`config.mk`:
```
export PLATFORM = asap7
export DESIGN_NAME = seven_seg_mux_ctrl_flat
export DESIGN_NICKNAME = d
export VERILOG_FILES = /design/src/rtl/seven_seg_mux_ctrl_if.sv /design/src/rtl/seven_seg_mux_ctrl.sv /design/src/flat_wrapper.sv
export SDC_FILE = /design/constraint.sdc
export NUM_CORES = 1
export LEC_CHECK = 0
export BUFFER_PORTS_ARGS = -buffer_cell BUFx4_ASAP7_75t_R
export CAP_MARGIN = 20
export CORE_MARGIN = 1.5
export CORE_UTILIZATION = 30
export CORNER = BC
export CTS_CLUSTER_SIZE = 16
export DETAILED_ROUTE_END_ITERATION = 6
export PLACE_DENSITY_LB_ADDON = 0.3
export SLEW_MARGIN = 0
export SYNTH_ARGS = -nofsm -noshare
export SYNTH_HDL_FRONTEND = slang
export SYNTH_SLANG_ARGS = --single-unit
```
`constraint.sdc`:
```
# times in ps, capacitances in fF
create_clock -name clk -period 440 [get_ports clk]
set_input_delay 132 -clock clk [delete_from_list [all_inputs] [get_ports clk]]
set_output_delay 132 -clock clk [all_outputs]
set_load 5 [all_outputs]
```
`src/rtl/seven_seg_mux_ctrl_if.sv`:
```
// seven_seg_mux_ctrl_if: display data/strobe inputs and anode/cathode outputs of the seven-segment controller.
//   digits_in/dp_in/blank_in/brightness/load : system side, captured on load
//   anode_sel/seven_seg/frame_done           : board side, active-low pins and scan pulse
interface seven_seg_mux_ctrl_if #(parameter int NUM_DIGITS = 4);
    logic [4*NUM_DIGITS-1:0] digits_in;
    logic [NUM_DIGITS-1:0]   dp_in;
    logic [NUM_DIGITS-1:0]   blank_in;
    logic [3:0]              brightness;
    logic                    load;
    logic [NUM_DIGITS-1:0]   anode_sel;
    logic [7:0]              seven_seg;
    logic                    frame_done;
    modport master (output digits_in, dp_in, blank_in, brightness, load,
                    input  anode_sel, seven_seg, frame_done);
    modport slave  (input  digits_in, dp_in, blank_in, brightness, load,
                    output anode_sel, seven_seg, frame_done);
endinterface

```
`src/rtl/seven_seg_mux_ctrl.sv`:
```
// seven_seg_mux_ctrl: time-multiplexed common-anode seven-segment driver with hex decode, dp, blanking,
// 16-level PWM and double-buffered (frame-aligned) updates.
//   clk, rst_n : clock, asynchronous active-low reset
//   bus        : seven_seg_mux_ctrl_if.slave (inputs captured on load; registered anode/cathode/frame_done)
//   SSEG_LZ_SUPPRESS_EN : when defined, leading zeros (value 0, dp off) above digit 0 are blanked
module seven_seg_mux_ctrl #(
    parameter int NUM_DIGITS  = 4,
    parameter int REFRESH_DIV = 50000
) (
    input  logic clk,
    input  logic rst_n,
    seven_seg_mux_ctrl_if.slave bus
);
    localparam int sw = $clog2(REFRESH_DIV);
    localparam int iw = NUM_DIGITS > 1 ? $clog2(NUM_DIGITS) : 1;
    localparam int pw = REFRESH_DIV / 16;
    localparam logic [6:0] seg_tbl [16] = '{
        7'b0000001, 7'b1001111, 7'b0010010, 7'b0000110,
        7'b1001100, 7'b0100100, 7'b0100000, 7'b0001111,
        7'b0000000, 7'b0000100, 7'b0001000, 7'b1100000,
        7'b0110001, 7'b1000010, 7'b0110000, 7'b0111000
    };

    logic [sw-1:0]           slot_cnt;
    logic [iw-1:0]           digit_idx;
    logic [4*NUM_DIGITS-1:0] p_digits, a_digits;
    logic [NUM_DIGITS-1:0]   p_dp, a_dp, p_blank, a_blank;
    logic [3:0]              p_bright, a_bright;
    logic                    slot_wrap, boundary, lit;
    logic [sw-1:0]           phase;
    logic [3:0]              nib;
    logic [NUM_DIGITS-1:0]   lz, dark, anode_d;
    logic [7:0]              seg_d;

    assign slot_wrap = slot_cnt == sw'(REFRESH_DIV - 1);
    assign boundary  = slot_wrap && digit_idx == iw'(NUM_DIGITS - 1);
    assign phase     = slot_cnt / sw'(pw);
    assign nib       = a_digits[digit_idx*4 +: 4];

`ifdef SSEG_LZ_SUPPRESS_EN
    logic zrun;
    // Walk down from the top digit while digits stay 0 with dp off; digit 0 is never examined.
    always_comb begin
        lz   = '0;
        zrun = 1'b1;
        for (int i = NUM_DIGITS - 1; i > 0; i--) begin
            zrun  = zrun && a_digits[4*i +: 4] == 4'h0 && !a_dp[i];
            lz[i] = zrun;
        end
    end
`else
    assign lz = '0;
`endif

    assign dark    = a_blank | lz;
    assign lit     = phase < sw'(a_bright) && !dark[digit_idx];
    assign anode_d = lit ? ~(NUM_DIGITS'(1) << digit_idx) : '1;
    assign seg_d   = lit ? {~a_dp[digit_idx], seg_tbl[nib]} : 8'hFF;

    always_ff @(posedge clk or negedge rst_n) begin
        if (!rst_n) begin
            slot_cnt       <= '0;
            digit_idx      <= '0;
            p_digits       <= '0;
            a_digits       <= '0;
            p_dp           <= '0;
            a_dp           <= '0;
            p_blank        <= '1;
            a_blank        <= '1;
            p_bright       <= '0;
            a_bright       <= '0;
            bus.anode_sel  <= '1;
            bus.seven_seg  <= 8'hFF;
            bus.frame_done <= 1'b0;
        end else begin
            slot_cnt <= slot_wrap ? '0 : slot_cnt + 1'b1;
            if (slot_wrap)
                digit_idx <= digit_idx == iw'(NUM_DIGITS - 1) ? '0 : digit_idx + 1'b1;
            if (bus.load) begin
                p_digits <= bus.digits_in;
                p_dp     <= bus.dp_in;
                p_blank  <= bus.blank_in;
                p_bright <= bus.brightness;
            end
            // A load landing on the boundary bypasses pending so it is not delayed a whole frame.
            if (boundary) begin
                a_digits <= bus.load ? bus.digits_in  : p_digits;
                a_dp     <= bus.load ? bus.dp_in      : p_dp;
                a_blank  <= bus.load ? bus.blank_in   : p_blank;
                a_bright <= bus.load ? bus.brightness : p_bright;
            end
            bus.anode_sel  <= anode_d;
            bus.seven_seg  <= seg_d;
            bus.frame_done <= boundary;
        end
    end
endmodule
```
`src/flat_wrapper.sv`:
```
// flat-port wrapper written by rule: the top's interface ports become plain ports
module seven_seg_mux_ctrl_flat 
#(
    parameter int NUM_DIGITS  = 4,
    parameter int REFRESH_DIV = 50000
)
  (clk, rst_n, bus_digits_in, bus_dp_in, bus_blank_in, bus_brightness, bus_load, bus_anode_sel, bus_seven_seg, bus_frame_done);
  seven_seg_mux_ctrl_if #(.NUM_DIGITS(NUM_DIGITS)) bus_i ();
  input  logic clk;
  input  logic rst_n;
  input wire logic [$bits(bus_i.digits_in)-1:0] bus_digits_in;
  input wire logic [$bits(bus_i.dp_in)-1:0] bus_dp_in;
  input wire logic [$bits(bus_i.blank_in)-1:0] bus_blank_in;
  input wire logic [$bits(bus_i.brightness)-1:0] bus_brightness;
  input wire logic [$bits(bus_i.load)-1:0] bus_load;
  output wire logic [$bits(bus_i.anode_sel)-1:0] bus_anode_sel;
  output wire logic [$bits(bus_i.seven_seg)-1:0] bus_seven_seg;
  output wire logic [$bits(bus_i.frame_done)-1:0] bus_frame_done;
  assign bus_i.digits_in = bus_digits_in;
  assign bus_i.dp_in = bus_dp_in;
  assign bus_i.blank_in = bus_blank_in;
  assign bus_i.brightness = bus_brightness;
  assign bus_i.load = bus_load;
  assign bus_anode_sel = bus_i.anode_sel;
  assign bus_seven_seg = bus_i.seven_seg;
  assign bus_frame_done = bus_i.frame_done;
  seven_seg_mux_ctrl #(.NUM_DIGITS(NUM_DIGITS), .REFRESH_DIV(REFRESH_DIV)) u_core (.clk(clk), .rst_n(rst_n), .bus(bus_i));
endmodule
```
After elaboration in Yosys (flattened, before gate mapping)
Memory sizes are Yosys's and may differ from the RTL's.
Index checks and enable logic that the tools add are counted.
{ "word_totals": {"inputBits": 31, "ram_bits": 0, "latch_bits": 0, "romBits": 112, "memories": 1, "register_bits": 87} }
{ "memory_table": {"columns": ["memory", "words", "width", "rd", "rd_clocked_by_memory_dff", "write_ports", "line_no", "text"], "rows": [
  ["(no name shown)", 16, 7, 1, 0, 0, "seven_seg_mux_ctrl.sv:58", "assign seg_d = lit ? {~a_dp[digit_idx], seg_tbl[nib]} : 8'hFF;"]
]} }
{ "classes": {"mul": 0, "add_sub_neg": 2, "bitwise": 3, "n_mux": 14, "n_eq_ne": 2, "div": 1, "magnitude_cmp": 3, "shifts": 2, "n_reduce_logical": 3} }
{ "ops": {"columns": ["op", "count"], "rows": [
  ["$mux W16", 2],
  ["$add A16 B1 Y16 const B", 1],
  ["$div A16 B12 Y16 const B", 1],
  ["$eq A16 B16 Y1 const B", 1],
  ["$lt A16 B4 Y1", 1],
  ["$mux W4", 4],
  ["$shiftx A16 B5 Y4", 1],
  ["$mux W7", 2],
  ["$mux W8", 1],
  ["$ge A5 B5 Y1 const B", 1],
  ["$not A4 Y5", 1],
  ["$bmux W1 S2", 2],
  ["$not A4 Y4", 1],
  ["$shl A1 B2 Y4 const A", 1],
  ["$lt A2 B3 Y1 const B", 1],
  ["$add A2 B1 Y2 const B", 1],
  ["$eq A2 B2 Y1 const B", 1],
  ["$logic_and A1 B1 Y1", 2],
  ["$mux W1", 2],
  ["$mux W2", 1],
  ["$logic_not A1 Y1", 1],
  ["$not A1 Y1", 1]
]} }

Depth between registers and ports, before layout
Gate-level depths: netlist of the first run.
{ "logic_depth": {"depth_word": 6, "mapped_depth": 22, "depth_no_buf": 17} }

Worst setup path after synthesis of the first run
OpenSTA, ideal clock, no wires.
{ "synth_timing": {"path_type": "register -> register", "start": "register u_core.slot_cnt[9]", "end": "register, netlist name u_core.bus.seven_seg[2]", "slack_ps": -69.8, "path_buffers": 4, "setup_time_ps": 15.1, "stages_incl_launch_ff": 22, "synth_period_minus_slack_ps": 509.8, "required_time_ps": 424.9, "arrival_time_ps": 494.7, "path_cell_list": "DFFASRHQNx1 -> OR2x2 -> BUFx2 -> AO21x1 -> AND3x1 -> XNOR2x2 -> OR5x1 -> AND2x2 -> OA21x2 -> BUFx6f -> OR3x1 -> AND3x2 -> AO33x2 -> OR3x2 -> AO221x1 -> OA21x2 -> BUFx6f -> OA21x2 -> AO21x1 -> AO31x2 -> BUFx12f -> NAND2x2"} }
{ "synth_between": {"elab_chain_cells": 4} }
{ "synth_lines": {"columns": ["element", "line_no", "text"], "rows": [
  ["start: declaration", "seven_seg_mux_ctrl.sv:24", "logic [sw-1:0] slot_cnt;"],
  ["start signal: assignment", "seven_seg_mux_ctrl.sv:76", "slot_cnt <= slot_wrap ? '0 : slot_cnt + 1'b1;"],
  ["$div A16 B12 Y16", "seven_seg_mux_ctrl.sv:37", "assign phase = slot_cnt / sw'(pw);"],
  ["$lt A16 B4 Y1", "seven_seg_mux_ctrl.sv:56", "assign lit = phase < sw'(a_bright) && !dark[digit_idx];"],
  ["$logic_and A1 B1 Y1", "seven_seg_mux_ctrl.sv:56", null],
  ["$mux W8", "seven_seg_mux_ctrl.sv:58", null],
  ["named net u_core.seg_d[2]", "seven_seg_mux_ctrl.sv:33", "logic [7:0] seg_d;"]
]} }
The timed path passes the listed nets, and every way through them passes these cells.
A chain may end at the register's enable or synchronous reset.

Final worst setup path of the first run
{ "layout_timing": {"start": "register u_core.slot_cnt[5]", "end": "register, netlist name u_core.bus.seven_seg[7]"} }
{ "layout_between": {"elab_chain_cells": 4} }
{ "layout_lines": {"columns": ["element", "line_no"], "rows": [
  ["$div A16 B12 Y16", "seven_seg_mux_ctrl.sv:37"],
  ["$lt A16 B4 Y1", "seven_seg_mux_ctrl.sv:56"],
  ["$logic_and A1 B1 Y1", "seven_seg_mux_ctrl.sv:56"],
  ["$mux W8", "seven_seg_mux_ctrl.sv:58"],
  ["named net u_core.seg_d[7]", "seven_seg_mux_ctrl.sv:33"]
]} }
The timed path passes the listed nets, and every way through them passes these cells.

==> results of run 1 <==
-- worst min-delay path by stage --
stage                                            start                      endpoint  slack [ps]
after global placement    u_core.p_bright[3]$_DFF_PN0_  u_core.p_bright[3]$_DFF_PN0_          44
after detailed placement  u_core.p_bright[3]$_DFF_PN0_  u_core.p_bright[3]$_DFF_PN0_          44
after CTS                 u_core.p_digits[0]$_DFF_PN0_  u_core.p_digits[0]$_DFF_PN0_          45
after floorplan            u_core.p_blank[3]$_DFF_PN1_   u_core.p_blank[3]$_DFF_PN1_          43
final                     u_core.p_digits[0]$_DFF_PN0_  u_core.p_digits[0]$_DFF_PN0_          44
after global routing      u_core.p_bright[0]$_DFF_PN0_  u_core.p_bright[0]$_DFF_PN0_          45
-- cell families (layout without fill, tap and decap cells) --
| family | after synthesis | count (layout) | share of synthesized area [%] |
|---|---|---|---|
| buffers and inverters | 82 | 235 | 6.02 |
| other | 1 | 87 | 0.0490 |
| adder cells (fa/ha/maj) | 5 | 5 | 0.734 |
| AO/OA/AOI/OAI | 202 | 202 | 25.6 |
| XOR/XNOR | 30 | 30 | 5.40 |
| flip-flops | 87 | 87 | 36.9 |
| AND/OR/NAND/NOR | 240 | 240 | 25.3 |
-- tightest hold or removal path: stages, from the launching register on --
cell         delay (ps)
DFFASRHQNx1          40
NAND2x1               6
OA21x2               12
-- layout make-up --
cell class              count  area, µm²  share of cell area, %
clock buffers              10      0.991                  0.885
flip-flops and latches     87       33.0                   29.4
clock inverters             6      0.831                  0.742
inverters                  44       1.95                   1.74
well taps                 126       3.67                   3.28
tie cells                  87       3.81                   3.40
repair buffers            175       16.6                   14.8
multi-input cells         477       51.2                   45.7
-- per-layer routing --
| layer | routed length [µm] | vias to the layer above | GRT usage [%] |
|---|---|---|---|
| M1 | - | 2615 | - |
| M2 | 759 | 3563 | 13.0 |
| M3 | 830 | 226 | 10.1 |
| M4 | 105 | 37 | 1.37 |
| M5 | 42 | 0 | 1.45 |
| M6 | 0 | 0 | 0 |
| M7 | 0 | - | 0 |
-- timing repair --
action                                  4_1_cts  5_1_grt
pin swaps                                     3        5
endpoints found under the setup margin       12       12
hold buffers                                  0        0
resized for setup                             8        2
gates cloned                                  1        0
setup buffers                                 5        0
-- registers in the layout (all words and copies together), names as in the netlist --
signal and flops:
u_core.a_digits 16, u_core.p_digits 16, u_core.slot_cnt 16, u_core.bus.seven_seg 8, u_core.a_blank 4, u_core.a_bright 4
u_core.a_dp 4, u_core.bus.anode_sel 4, u_core.p_blank 4, u_core.p_bright 4, u_core.p_dp 4, u_core.digit_idx 2
u_core.bus.frame_done 1
-- per-stage QoR --
| stage | utilization [%] | setup WS, ps | power (mW) | setup TNS (ps) | hold slack [ps] |
|---|---|---|---|---|---|
| finish | 38.2 | -33.5 | 0.443 | -387 | 44.4 |
| global placement | 37.3 | -37.7 | 0.271 | -427 | 44.0 |
| global route | 38.2 | -49.4 | 0.460 | -570 | 45.5 |
| detailed placement | 37.3 | -42.1 | 0.271 | -477 | 44.0 |
| floorplan | - | -58.8 | 0.252 | -676 | 43.2 |
| CTS | 38.2 | -39.1 | 0.448 | -448 | 44.7 |
-- report_power, final --
group          switching (mW)  internal, mW  leakage, nW
clock network           0.115        0.0631         1.22
logic                  0.0256        0.0198         66.9
registers             0.00382         0.215         9.76
total                   0.145         0.298         77.9
-- synthesized netlist by cell type, types with 4 or more instances --
library cell / instances
AO21x1: 65
AND4x1: 6
AND2x2: 30
AND3x1: 26
AOI221x1: 5
NOR2x1: 49
OA21x2: 43
OA211x2: 26
XOR2x2: 7
OR2x2: 15
BUFx3: 4
INVx1: 43
NAND3x1: 8
MAJx2: 5
AO221x1: 5
NAND2x1: 63
BUFx2: 27
NAND2x2: 10
BUFx6f: 5
DFFASRHQNx1: 87
AO32x1: 4
OAI21x1: 19
XNOR2x2: 22
AOI211x1: 5
OR3x1: 21
AOI21x1: 15
==> report_table.html, run 1 <==
<table>
<tr><th>Metric</th><th>Value</th></tr>
<tr><th colspan="2">Yosys</th></tr>
<tr><td>Area share of the largest cell type after synthesis</td><td>between 30 and 40%</td></tr>
<tr><td>Top post-synthesis cells by area</td><td>DFFASRHQNx1 37%, AO21x1 6.4%, NAND2x1 6.2%</td></tr>
<tr><td>Yosys warning total</td><td>1</td></tr>
<tr><td>Synth unique cells</td><td>48</td></tr>
<tr><td>Biggest area consumer among synthesized cells</td><td>DFFASRHQNx1</td></tr>
<tr><td>Post-Syn Area</td><td>89.3 µm²</td></tr>
<tr><td>Avg Cell Area, Syn</td><td>around 0.14 µm²</td></tr>
<tr><td>Flop and latch count out of synthesis</td><td>87</td></tr>
<tr><td>Post-synth ARST share</td><td>100%</td></tr>
<tr><td>Fraction of the yosys area taken by sequential cells</td><td>between 30% and 40%</td></tr>
<tr><td>Cell count after synthesis</td><td>647</td></tr>
<tr><td>Main flop type after synthesis</td><td>DFFASRHQNx1</td></tr>
<tr><th colspan="2">Placement</th></tr>
<tr><td>Final weighted congestion in routability-driven placement</td><td>0.544</td></tr>
<tr><td>Port Buffers</td><td>43</td></tr>
<tr><td>Half-perimeter wire length after placement</td><td>approximately 1400 µm</td></tr>
<tr><td>Post-DP Area</td><td>~110 µm²</td></tr>
<tr><td>Placed cell count</td><td>990</td></tr>
<tr><th colspan="2">Timing</th></tr>
<tr><td>Max Clock Freq</td><td>~2.1 GHz</td></tr>
<tr><td>Setup violations, final</td><td>12</td></tr>
<tr><td>Max_slew headroom</td><td>between 40 and 50%</td></tr>
<tr><td>Part of the cycle the worst path needs</td><td>108%</td></tr>
<tr><td>Final count of hold timing violations</td><td>0</td></tr>
<tr><td>Setup ws final</td><td>-33.5 ps</td></tr>
<tr><td>RSZ-0062 raised after global routing</td><td>yes</td></tr>
<tr><td>Measured slew at the worst slew-check pin</td><td>approximately 160 ps</td></tr>
<tr><td>Max-slew violation count</td><td>0</td></tr>
<tr><td>Minimum clock period after layout</td><td>roughly 470 ps</td></tr>
<tr><td>Setup clock skew after layout</td><td>4.87 ps</td></tr>
<tr><th colspan="2">Die</th></tr>
<tr><td># IOs</td><td>44</td></tr>
<tr><td>Initial standard-cell utilization of the core</td><td>between 30% and 40%</td></tr>
<tr><td>DIE HEIGHT</td><td>approximately 20 µm</td></tr>
<tr><td>Chip Width</td><td>roughly 20 µm</td></tr>
<tr><td>Placeable core region</td><td>293 µm²</td></tr>
<tr><td>Die ar.</td><td>just over 400 µm²</td></tr>
<tr><td>Std cell rows</td><td>63</td></tr>
<tr><th colspan="2">Route</th></tr>
<tr><td>Detailed Routing Iterations Pass 1</td><td>4</td></tr>
<tr><td>Wirelength per Cell</td><td>1.72 µm</td></tr>
<tr><td>Initial drt markers</td><td>between 100 and 150</td></tr>
<tr><td>Detail Route Antenna Nets</td><td>0</td></tr>
<tr><td>WL final</td><td>approximately 1700 µm</td></tr>
<tr><td>Detailed-route vias per instance</td><td>~6.4</td></tr>
<tr><td>DRC violations left</td><td>0</td></tr>
<tr><td>Via count of the routed design</td><td>6441</td></tr>
<tr><th colspan="2">Critical path</th></tr>
<tr><td>Sort of element at the end of the critical path</td><td>flip-flop</td></tr>
<tr><td>Minimum setup slack among reg-to-reg paths</td><td>-34 ps</td></tr>
<tr><td>Arr. time, crit path</td><td>511 ps</td></tr>
<tr><td>Total buffers and inverters traversed by the critical path</td><td>3</td></tr>
<tr><td>CP delay by family, top</td><td>compound AO/OA/AOI/OAI gates</td></tr>
<tr><td>Largest fanout on the critical path</td><td>7</td></tr>
<tr><td>Crit path depth</td><td>20</td></tr>
<tr><td>Type of the worst setup path</td><td>flip-flop to flip-flop</td></tr>
<tr><td>Cell type with the highest occurrence count on the critical path</td><td>OA211x2</td></tr>
<tr><td>Critical Path Start Type</td><td>flip-flop</td></tr>
<tr><td>Critical path cell sequence</td><td>NAND2x1, AND5x1, OA211x2, AND2x2, AOI211x1, OA211x2, BUFx6f, NAND2x1, AND3x1, OA211x2, BUFx3, AOI221x1, AO21x2, AO221x1, OA21x2, OA21x2, AO21x1, AO31x2, BUFx12f, NAND2x2</td></tr>
<tr><td>Crit path largest cell delay</td><td>approximately 53 ps</td></tr>
<tr><td>Worst setup startpoint</td><td>u_core.slot_cnt[5]$_DFF_PN0_</td></tr>
<tr><td>Reg2reg path depth</td><td>20</td></tr>
<tr><td>Critical Path RT</td><td>477 ps</td></tr>
<tr><td>Cell with the largest stage delay on the worst path</td><td>DFFASRHQNx1</td></tr>
<tr><td>End of the worst register-to-register path</td><td>u_core.bus.seven_seg[7]$_DFF_PN1_</td></tr>
<tr><td>Worst Setup EP</td><td>u_core.bus.seven_seg[7]$_DFF_PN1_</td></tr>
<tr><td>Startpoint of the most critical register-to-register path</td><td>u_core.slot_cnt[5]$_DFF_PN0_</td></tr>
<tr><th colspan="2">Power and ir drop</th></tr>
<tr><td>Leak</td><td>~80 nW</td></tr>
<tr><td>Total power per unit cell area</td><td>around 4000 mW/mm²</td></tr>
<tr><td>Largest vdd supply drop</td><td>around 0.0014 V</td></tr>
<tr><th colspan="2">Cells and area</th></tr>
<tr><td>Number of fill cells</td><td>around 1500</td></tr>
<tr><td>Cell area after layout</td><td>~110 µm²</td></tr>
<tr><td>Area growth from synthesis to layout</td><td>25.4%</td></tr>
<tr><td>Layout cell share with drive strength beyond 1</td><td>41.5%</td></tr>
<tr><td>Most common cell after layout, fill and taps aside</td><td>BUFx3</td></tr>
<tr><td>Diodes inserted</td><td>0</td></tr>
<tr><td>Filler-free cell count of the finished design</td><td>roughly 1000</td></tr>
<tr><td>Nets</td><td>912</td></tr>
<tr><td>Leading cell types in the layout, fill and taps excluded</td><td>123 x BUFx3, 87 x DFFASRHQNx1, 87 x TIEHIx1</td></tr>
<tr><th colspan="2">Run</th></tr>
<tr><td>Max-cap violations</td><td>0</td></tr>
<tr><th colspan="2">Clock network</th></tr>
<tr><td>Total number of H-tree levels</td><td>3</td></tr>
<tr><td>Later-pin clock latency in the skew report</td><td>roughly 52 ps</td></tr>
<tr><td>Clock Sink Count</td><td>87</td></tr>
<tr><td>Bufs on Longest Clock Path</td><td>2</td></tr>
<tr><td>Clock root buffer master</td><td>BUFx4</td></tr>
<tr><td>Worst-path clk slew</td><td>just over 20 ps</td></tr>
<tr><td>Number of buffers created by CTS</td><td>9</td></tr>
<tr><td>CTS tree</td><td>done</td></tr>
<tr><th colspan="2">Status</th></tr>
<tr><td>Run status</td><td>complete, but fails checks</td></tr>
<tr><td>Violated checks</td><td>negative setup slack</td></tr>
<tr><th colspan="2">Min path</th></tr>
<tr><td>Worst min-delay path category</td><td>flip-flop to flip-flop</td></tr>
<tr><td>Count of cells along the worst hold path</td><td>2</td></tr>
<tr><th colspan="2">Global routing</th></tr>
<tr><td>Overall Global Routing Usage</td><td>under 10%</td></tr>
<tr><td>Vias in the first global route</td><td>5891</td></tr>
<tr><td>Residual overflow from global routing</td><td>0</td></tr>
<tr><td>Wire length of the first global-routing pass</td><td>between 2000 and 3000 µm</td></tr>
<tr><td>Pin count of the biggest net entering global routing</td><td>59</td></tr>
</table>
No activity file was read; power rests on OpenSTA's default activity.
==> run 2, diff against run 1 <==
--- a/config.mk
+++ b/config.mk
@@ -7,6 +7,8 @@
 export LEC_CHECK = 0
 export BUFFER_PORTS_ARGS = -buffer_cell BUFx4_ASAP7_75t_R
 export CAP_MARGIN = 20
+export CELL_PAD_IN_SITES_DETAIL_PLACEMENT = 0
+export CELL_PAD_IN_SITES_GLOBAL_PLACEMENT = 1
 export CORE_MARGIN = 1.5
 export CORE_UTILIZATION = 30
 export CORNER = BC
==> run 2 against run 1 <==
Net effect:
- the run still ends with negative setup slack unresolved
- global-route usage about the same
- core utilization increased by 0.22 points
- clock skew increased by 0.94 ps
- final cell count about the same
- via count decreased by 2.1%
- maximum frequency decreased by 0.19%
- largest power group unchanged
==> report_table.html, run 2 (synthesized netlist as in run 1, its figures left out) <==
<table>
<tr><th>Metric</th><th>Value</th></tr>
<tr><th colspan="2">Critical path</th></tr>
<tr><td>Arr. time, crit path</td><td>513 ps (+3 ps)</td></tr>
<tr><td>Minimum setup slack among reg-to-reg paths</td><td>-34 ps (about the same)</td></tr>
<tr><td>Startpoint of the most critical register-to-register path</td><td>u_core.slot_cnt[4]$_DFF_PN0_</td></tr>
<tr><td>Reg2reg path depth</td><td>20 (unchanged)</td></tr>
<tr><td>Critical Path RT</td><td>479 ps (+2 ps)</td></tr>
<tr><td>Largest fanout on the critical path</td><td>7 (unchanged)</td></tr>
<tr><td>Sort of element at the end of the critical path</td><td>flip-flop</td></tr>
<tr><td>Critical Path Start Type</td><td>flip-flop</td></tr>
<tr><td>Type of the worst setup path</td><td>flip-flop to flip-flop</td></tr>
<tr><td>End of the worst register-to-register path</td><td>u_core.bus.seven_seg[2]$_DFF_PN1_</td></tr>
<tr><th colspan="2">Die</th></tr>
<tr><td>Placeable core region</td><td>293 µm² (unchanged)</td></tr>
<tr><td>DIE HEIGHT</td><td>20.3 µm (unchanged)</td></tr>
<tr><td>Initial standard-cell utilization of the core</td><td>30.5% (unchanged)</td></tr>
<tr><td># IOs</td><td>44 (unchanged)</td></tr>
<tr><td>Std cell rows</td><td>63 (unchanged)</td></tr>
<tr><td>Die ar.</td><td>410 µm² (unchanged)</td></tr>
<tr><td>Chip Width</td><td>20.3 µm (unchanged)</td></tr>
<tr><th colspan="2">Timing</th></tr>
<tr><td>Tightest hold margin</td><td>44.5 ps (+0.0644 ps)</td></tr>
<tr><td>Minimum clock period after layout</td><td>474 ps (+0.902 ps)</td></tr>
<tr><td>Final count of hold timing violations</td><td>0 (unchanged)</td></tr>
<tr><td>Measured slew at the worst slew-check pin</td><td>190 ps (+26.2 ps)</td></tr>
<tr><td>Max-slew violation count</td><td>0 (unchanged)</td></tr>
<tr><td>Setup violations, final</td><td>12 (unchanged)</td></tr>
<tr><td>Part of the cycle the worst path needs</td><td>108% (+0.21 points)</td></tr>
<tr><td>Max_slew headroom</td><td>40.6% (-8.2 points)</td></tr>
<tr><td>RSZ-0062 raised after global routing</td><td>yes</td></tr>
<tr><td>Setup ws final</td><td>-34.4 ps (-0.902 ps)</td></tr>
<tr><td>Max Clock Freq</td><td>2.11 GHz (-0.19%)</td></tr>
<tr><td>Setup clock skew after layout</td><td>5.82 ps (+0.944 ps)</td></tr>
<tr><th colspan="2">Clock network</th></tr>
<tr><td>Bufs on Longest Clock Path</td><td>2 (unchanged)</td></tr>
<tr><td>Clock root buffer master</td><td>BUFx4</td></tr>
<tr><td>Later-pin clock latency in the skew report</td><td>52 ps (about the same)</td></tr>
<tr><td>Worst-path clk slew</td><td>21 ps (about the same)</td></tr>
<tr><td>Number of buffers created by CTS</td><td>9 (unchanged)</td></tr>
<tr><td>CTS tree</td><td>done</td></tr>
<tr><td>Clock Sink Count</td><td>87 (unchanged)</td></tr>
<tr><td>Total number of H-tree levels</td><td>3 (unchanged)</td></tr>
<tr><th colspan="2">Global routing</th></tr>
<tr><td>Pin count of the biggest net entering global routing</td><td>63 (+6.8%)</td></tr>
<tr><td>Vias in the first global route</td><td>5986 (+1.6%)</td></tr>
<tr><td>Overall Global Routing Usage</td><td>5.32% (+0.011 points)</td></tr>
<tr><td>Wire length of the first global-routing pass</td><td>2890 µm (+0.66%)</td></tr>
<tr><td>Residual overflow from global routing</td><td>0 (unchanged)</td></tr>
<tr><th colspan="2">Run</th></tr>
<tr><td>Max-cap violations</td><td>0 (unchanged)</td></tr>
<tr><th colspan="2">Cells and area</th></tr>
<tr><td>Diodes inserted</td><td>0 (unchanged)</td></tr>
<tr><td>Share of the core filled with cells</td><td>38.4% (+0.22 points)</td></tr>
<tr><td>Register area</td><td>33.0 µm² (unchanged)</td></tr>
<tr><td>Nets</td><td>911 (-0.11%)</td></tr>
<tr><td>Layout cell share with drive strength beyond 1</td><td>41.5% (-0.066 points)</td></tr>
<tr><td>Largest registers</td><td>u_core.a_digits x16, u_core.p_digits x16, u_core.slot_cnt x16</td></tr>
<tr><td>Number of fill cells</td><td>1511 (+3.4%)</td></tr>
<tr><td>Cell area after layout</td><td>113 µm² (+0.57%)</td></tr>
<tr><td>Filler-free cell count of the finished design</td><td>1011 (-0.099%)</td></tr>
<tr><td>Area growth from synthesis to layout</td><td>26.1%</td></tr>
<tr><td>Most common cell after layout, fill and taps aside</td><td>BUFx3</td></tr>
<tr><td>Leading cell types in the layout, fill and taps excluded</td><td>122 x BUFx3, 87 x DFFASRHQNx1, 87 x TIEHIx1</td></tr>
<tr><td>Area used by multi-input combinational logic</td><td>51.3 µm² (+0.17%)</td></tr>
<tr><th colspan="2">Route</th></tr>
<tr><td>M3 layer wire length in the routed design</td><td>806 µm (-2.9%)</td></tr>
<tr><td>Wirelength per Cell</td><td>1.73 µm (+0.44%)</td></tr>
<tr><td>Initial drt markers</td><td>144 (+8.3%)</td></tr>
<tr><td>WL final</td><td>1740 µm (+0.35%)</td></tr>
<tr><td>Detailed-route vias per instance</td><td>6.23 (-2.0%)</td></tr>
<tr><td>Routed M2 length</td><td>827 µm (+9.0%)</td></tr>
<tr><td>DRC violations left</td><td>0 (unchanged)</td></tr>
<tr><td>Detailed Routing Iterations Pass 1</td><td>3 (-1)</td></tr>
<tr><td>Detail Route Antenna Nets</td><td>0 (unchanged)</td></tr>
<tr><td>Length of routed M4 wiring</td><td>77 µm (-27%)</td></tr>
<tr><td>Via count of the routed design</td><td>6303 (-2.1%)</td></tr>
<tr><th colspan="2">Placement</th></tr>
<tr><td>Port Buffers</td><td>43 (unchanged)</td></tr>
<tr><td>Worst slack, placed</td><td>-36.2 ps (+5.89 ps)</td></tr>
<tr><td>Placed cell count</td><td>991 (+0.10%)</td></tr>
<tr><td>Half-perimeter wire length after placement</td><td>1390 µm (-0.29%)</td></tr>
<tr><td>Post-DP Area</td><td>110 µm² (+0.24%)</td></tr>
<tr><td>Final weighted congestion in routability-driven placement</td><td>0.547 (+0.51%)</td></tr>
<tr><th colspan="2">Min path</th></tr>
<tr><td>Count of cells along the worst hold path</td><td>2 (unchanged)</td></tr>
<tr><td>Worst min-delay path category</td><td>flip-flop to flip-flop</td></tr>
<tr><td>Startpoint of the most critical hold path</td><td>u_core.p_bright[1]$_DFF_PN0_</td></tr>
<tr><td>Terminating pin of the worst hold path</td><td>u_core.p_bright[1]$_DFF_PN0_</td></tr>
<tr><th colspan="2">Power and ir drop</th></tr>
<tr><td>Largest vdd supply drop</td><td>0.00154 V (+10%)</td></tr>
<tr><td>Total power per unit cell area</td><td>4050 mW/mm² (+2.6%)</td></tr>
<tr><td>Leak</td><td>78.1 nW (+0.20%)</td></tr>
<tr><th colspan="2">Status</th></tr>
<tr><td>Run status</td><td>complete, but fails checks</td></tr>
<tr><td>Violated checks</td><td>negative setup slack</td></tr>
</table>
[run 2: area by class of cell]
cell class | instances | area share (%)
Multi-Input combinational cell | 477 | 45.5
Sequential cell | 87 | 29.3
Timing Repair Buffer | 174 | 14.5
Tie cell | 87 | 3.38
Tap cell | 126 | 3.26
Inverter | 44 | 1.73
Clock inverter | 7 | 1.48
Clock buffer | 9 | 0.815
[run 2: timing repair]
item,in CTS,in global routing
gates cloned,0,0
resized for setup,3,0
pin swaps,3,2
hold buffers,0,0
setup buffers,1,3
endpoints found under the setup margin,12,12
[run 2: layer usage]
metal | global-route usage [%] | vias to the layer above | part of all wire [%]
M7 | 0 | - | 0
M5 | 1.25 | 0 | 1.9
M2 | 13.5 | 3496 | 47
M6 | 0 | 0 | 0
M3 | 9.91 | 164 | 46
M1 | - | 2612 | -
M4 | 1.34 | 31 | 4.4
[run 2: where the power goes]
group,switching (mW),internal [mW]
registers,0.00382,0.215
logic,0.0253,0.0194
clock network,0.127,0.0660
[run 2: worst max-delay path by stage]
stage                     slack (ps)                          start  cells past startpoint                           endpoint
final                            -34   u_core.slot_cnt[4]$_DFF_PN0_                     20  u_core.bus.seven_seg[2]$_DFF_PN1_
after global routing             -52   u_core.slot_cnt[4]$_DFF_PN0_                     20  u_core.bus.anode_sel[0]$_DFF_PN1_
after CTS                        -38   u_core.slot_cnt[4]$_DFF_PN0_                     20  u_core.bus.anode_sel[0]$_DFF_PN1_
after detailed placement         -36   u_core.slot_cnt[4]$_DFF_PN0_                     20  u_core.bus.anode_sel[0]$_DFF_PN1_
after global placement           -34   u_core.slot_cnt[4]$_DFF_PN0_                     20  u_core.bus.anode_sel[2]$_DFF_PN1_
after floorplan                  -59  u_core.slot_cnt[13]$_DFF_PN0_                     21  u_core.bus.seven_seg[2]$_DFF_PN1_
[run 2: worst max-delay path: stages, from the launching register on]
cell and delay [ps]:
DFFASRHQNx1 50, BUFx3 18, AO21x1 14, AO21x1 16
AND3x1 22, XNOR2x2 27, OR5x1 34, AND2x4 20
BUFx6f 12, OA211x2 26, AO21x1 20, OAI21x1 15
AO22x2 29, AO32x1 25, AOI221x1 24, AO21x1 22
AO21x1 19, AND2x2 18, AO31x2 22, BUFx6f 19
NAND2x2 7
[run 2: through the flow]
step | TNS, ps | total power [mW]
final | -388 | 0.457
after global routing | -602 | 0.475
after CTS | -432 | 0.462
after detailed placement | -408 | 0.270
after global placement | -379 | 0.270
after floorplan | -676 | 0.252
==> run 3, diff against run 2 <==
==> constraint.sdc (replaced) <==
# times in ps, capacitances in fF
create_clock -name clk -period 440 [get_ports clk]
set_input_delay 22 -clock clk [delete_from_list [all_inputs] [get_ports clk]]
set_output_delay 22 -clock clk [all_outputs]
set_load 5 [all_outputs]
==> run 3 against run 2 <==
Net effect:
- the flow finishes with violations (negative hold slack, max-slew violations, negative setup slack)
- sequential power about the same
- register-to-register slack got worse by 5 ps
- setup slack got worse by 4.9 ps
- design area increased by 4.1%
- flip-flop and latch count unchanged
- critical endpoint is now u_core.bus.seven_seg[1]$_DFF_PN1_
- largest power group unchanged
- highest routed layer unchanged
==> report_table.html, run 3 (synthesized netlist as in run 1, its figures left out) <==
<table>
<tr><th>Metric</th><th>Value</th></tr>
<tr><th colspan="2">Status</th></tr>
<tr><td>Run status</td><td>complete, but fails checks</td></tr>
<tr><td>Violated checks</td><td>negative hold slack, max-slew violations, negative setup slack</td></tr>
<tr><th colspan="2">Route</th></tr>
<tr><td>Wirelength per Cell</td><td>1.69 µm (-1.8%)</td></tr>
<tr><td>DRC violations left</td><td>0 (unchanged)</td></tr>
<tr><td>WL final</td><td>1820 µm (+4.2%)</td></tr>
<tr><td>Detail Route Antenna Nets</td><td>0 (unchanged)</td></tr>
<tr><td>Detailed Routing Iterations Pass 1</td><td>4 (+1)</td></tr>
<tr><td>Initial drt markers</td><td>137 (-4.9%)</td></tr>
<tr><td>Via count of the routed design</td><td>6623 (+5.1%)</td></tr>
<tr><td>Detailed-route vias per instance</td><td>6.17 (-0.99%)</td></tr>
<tr><th colspan="2">Timing</th></tr>
<tr><td>Setup ws final</td><td>-39.3 ps (-4.91 ps)</td></tr>
<tr><td>Max_slew headroom</td><td>-13.6% (-54 points)</td></tr>
<tr><td>Setup clock skew after layout</td><td>4.80 ps (-1.02 ps)</td></tr>
<tr><td>Measured slew at the worst slew-check pin</td><td>364 ps (+174 ps)</td></tr>
<tr><td>Final total negative setup slack</td><td>-428 ps (-39.7 ps)</td></tr>
<tr><td>Max-slew violation count</td><td>38 (+38)</td></tr>
<tr><td>Minimum clock period after layout</td><td>479 ps (+4.91 ps)</td></tr>
<tr><td>RSZ-0062 raised after global routing</td><td>yes</td></tr>
<tr><td>Part of the cycle the worst path needs</td><td>109% (+1.1 points)</td></tr>
<tr><td>Setup violations, final</td><td>12 (unchanged)</td></tr>
<tr><td>Final count of hold timing violations</td><td>4 (+4)</td></tr>
<tr><td>Tightest hold margin</td><td>-5.82 ps (-50.3 ps)</td></tr>
<tr><td>Max Clock Freq</td><td>2.09 GHz (-1.0%)</td></tr>
<tr><th colspan="2">Power and ir drop</th></tr>
<tr><td>Largest vdd supply drop</td><td>0.00149 V (-3.1%)</td></tr>
<tr><td>Leak</td><td>80.8 nW (+3.6%)</td></tr>
<tr><td>Total power per unit cell area</td><td>4020 mW/mm² (-0.79%)</td></tr>
<tr><th colspan="2">Critical path</th></tr>
<tr><td>Arr. time, crit path</td><td>517 ps (+4 ps)</td></tr>
<tr><td>Minimum setup slack among reg-to-reg paths</td><td>-39 ps (-5 ps)</td></tr>
<tr><td>Sort of element at the end of the critical path</td><td>flip-flop</td></tr>
<tr><td>Reg2reg path depth</td><td>19 (-5.0%)</td></tr>
<tr><td>Critical Path RT</td><td>478 ps (about the same)</td></tr>
<tr><td>Startpoint of the most critical register-to-register path</td><td>u_core.slot_cnt[10]$_DFF_PN0_</td></tr>
<tr><td>Largest fanout on the critical path</td><td>7 (unchanged)</td></tr>
<tr><td>Worst setup startpoint</td><td>u_core.slot_cnt[10]$_DFF_PN0_</td></tr>
<tr><td>Worst Setup EP</td><td>u_core.bus.seven_seg[1]$_DFF_PN1_</td></tr>
<tr><td>Critical Path Start Type</td><td>flip-flop</td></tr>
<tr><td>End of the worst register-to-register path</td><td>u_core.bus.seven_seg[1]$_DFF_PN1_</td></tr>
<tr><td>Type of the worst setup path</td><td>flip-flop to flip-flop</td></tr>
<tr><th colspan="2">Cells and area</th></tr>
<tr><td>Number of fill cells</td><td>1478 (-2.2%)</td></tr>
<tr><td>Leading cell types in the layout, fill and taps excluded</td><td>126 x BUFx3, 87 x DFFASRHQNx1, 87 x TIEHIx1</td></tr>
<tr><td>Cell area after layout</td><td>117 µm² (+4.1%)</td></tr>
<tr><td>Nets</td><td>973 (+6.8%)</td></tr>
<tr><td>Most common cell after layout, fill and taps aside</td><td>BUFx3</td></tr>
<tr><td>Diodes inserted</td><td>0 (unchanged)</td></tr>
<tr><td>Area growth from synthesis to layout</td><td>31.3%</td></tr>
<tr><td>Layout cell share with drive strength beyond 1</td><td>45.4% (+3.9 points)</td></tr>
<tr><td>Largest registers</td><td>u_core.a_digits x16, u_core.p_digits x16, u_core.slot_cnt x16</td></tr>
<tr><th colspan="2">Clock network</th></tr>
<tr><td>Total number of H-tree levels</td><td>3 (unchanged)</td></tr>
<tr><td>Bufs on Longest Clock Path</td><td>2 (unchanged)</td></tr>
<tr><td>Clock root buffer master</td><td>BUFx4</td></tr>
<tr><td>Later-pin clock latency in the skew report</td><td>53 ps (about the same)</td></tr>
<tr><td>Clock Sink Count</td><td>87 (unchanged)</td></tr>
<tr><td>Number of buffers created by CTS</td><td>9 (unchanged)</td></tr>
<tr><td>Worst-path clk slew</td><td>22 ps (about the same)</td></tr>
<tr><td>CTS tree</td><td>done</td></tr>
<tr><th colspan="2">Die</th></tr>
<tr><td>Die ar.</td><td>410 µm² (unchanged)</td></tr>
<tr><td>Chip Width</td><td>20.3 µm (unchanged)</td></tr>
<tr><td>DIE HEIGHT</td><td>20.3 µm (unchanged)</td></tr>
<tr><td>Placeable core region</td><td>293 µm² (unchanged)</td></tr>
<tr><td>Std cell rows</td><td>63 (unchanged)</td></tr>
<tr><td>Initial standard-cell utilization of the core</td><td>30.5% (unchanged)</td></tr>
<tr><td># IOs</td><td>44 (unchanged)</td></tr>
<tr><th colspan="2">Placement</th></tr>
<tr><td>Worst slack, placed</td><td>-41.9 ps (-5.71 ps)</td></tr>
<tr><td>Post-DP Area</td><td>109 µm² (about the same)</td></tr>
<tr><td>Final weighted congestion in routability-driven placement</td><td>0.548 (about the same)</td></tr>
<tr><td>Port Buffers</td><td>43 (unchanged)</td></tr>
<tr><td>Half-perimeter wire length after placement</td><td>1400 µm (+0.89%)</td></tr>
<tr><th colspan="2">Global routing</th></tr>
<tr><td>Pin count of the biggest net entering global routing</td><td>88 (+40%)</td></tr>
<tr><td>Residual overflow from global routing</td><td>0 (unchanged)</td></tr>
<tr><td>Vias in the first global route</td><td>6211 (+3.8%)</td></tr>
<tr><td>Wire length of the first global-routing pass</td><td>3000 µm (+3.8%)</td></tr>
<tr><td>Overall Global Routing Usage</td><td>5.55% (+0.23 points)</td></tr>
<tr><th colspan="2">Min path</th></tr>
<tr><td>Worst min-delay path category</td><td>input port to asynchronous set/reset pin</td></tr>
<tr><th colspan="2">Run</th></tr>
<tr><td>Max-cap violations</td><td>0 (unchanged)</td></tr>
</table>
==> run 3: changes by cell type in the layout (fill, tap and decap cells not counted), sizes merged <==
cell  change
BUF      +62
==> run 3: what timing repair did <==
item | in CTS | in global routing
hold buffers | 57 | 0
cloned | 0 | 0
resized for setup | 3 | 2
endpoints found under the setup margin | 12 | 12
endpoints found under the hold margin | 37 | 0
setup buffers | 4 | 5
pin swaps | 12 | 6
==> run 3: worst min path at each step <==
| stage | startpoint | to | slack [ps] |
|---|---|---|---|
| 2_1_floorplan | rst_n | u_core.a_blank[0]$_DFFE_PN1P_ | -4 |
| 3_3_place_gp | u_core.p_bright[3]$_DFF_PN0_ | u_core.p_bright[3]$_DFF_PN0_ | 44 |
| 3_5_place_dp | u_core.p_bright[0]$_DFF_PN0_ | u_core.p_bright[0]$_DFF_PN0_ | 44 |
| 4_1_cts | bus_digits_in[9] | u_core.p_digits[9]$_DFF_PN0_ | 8 |
| 5_1_grt | rst_n | u_core.p_bright[3]$_DFF_PN0_ | 4 |
| 6_report | rst_n | u_core.slot_cnt[11]$_DFF_PN0_ | -6 |
==> run 3: stage by stage <==
step           utilization (%)  power [mW]  std cells
6_report                  40.0       0.472       1073
5_1_grt                   40.0       0.489       1073
4_1_cts                   39.8       0.476       1068
3_5_place_dp              37.4       0.270        991
3_3_place_gp              37.4       0.270        991
2_1_floorplan                -       0.252        733
==> run 3: layout make-up <==
class | count | area [µm²] | share of cell area, %
clock buffers | 9 | 0.919 | 0.783
clock inverters | 7 | 1.60 | 1.37
inverters | 44 | 1.95 | 1.67
multi-input cells | 477 | 51.3 | 43.8
flip-flops and latches | 87 | 33.0 | 28.1
well taps | 126 | 3.67 | 3.13
tie cells | 87 | 3.81 | 3.25
repair buffers | 236 | 21.0 | 17.9
==> run 3: where the power goes <==
group          internal [mW]  switching, mW  total (mW)
combinational         0.0276         0.0277      0.0553
clock                 0.0659          0.131       0.197
sequential             0.215        0.00390       0.219
==> run 3: layer usage <==
metal / up-vias / wire (µm) / GRT usage, %
M4: 35 / 88 / 1.23
M3: 176 / 840 / 10.3
M7: - / 0 / 0
M6: 0 / 0 / 0
M2: 3677 / 848 / 14.1
M1: 2735 / - / -
M5: 0 / 40 / 1.50
==> run 3: critical path, cell delays in order (launching register included) <==
cell         delay [ps]
DFFASRHQNx1          46
AND4x2               34
OAI21x1              20
NAND3x1              22
AOI21x1              15
OR5x1                43
AND2x4               20
BUFx3                14
OA211x2              26
AO21x1               21
OAI21x1              15
AOI221x1             22
OR3x2                30
AO221x1              23
OA21x2               25
OA21x2               19
AO21x1               16
AO31x2               19
BUFx6f               20
NAND2x2              10
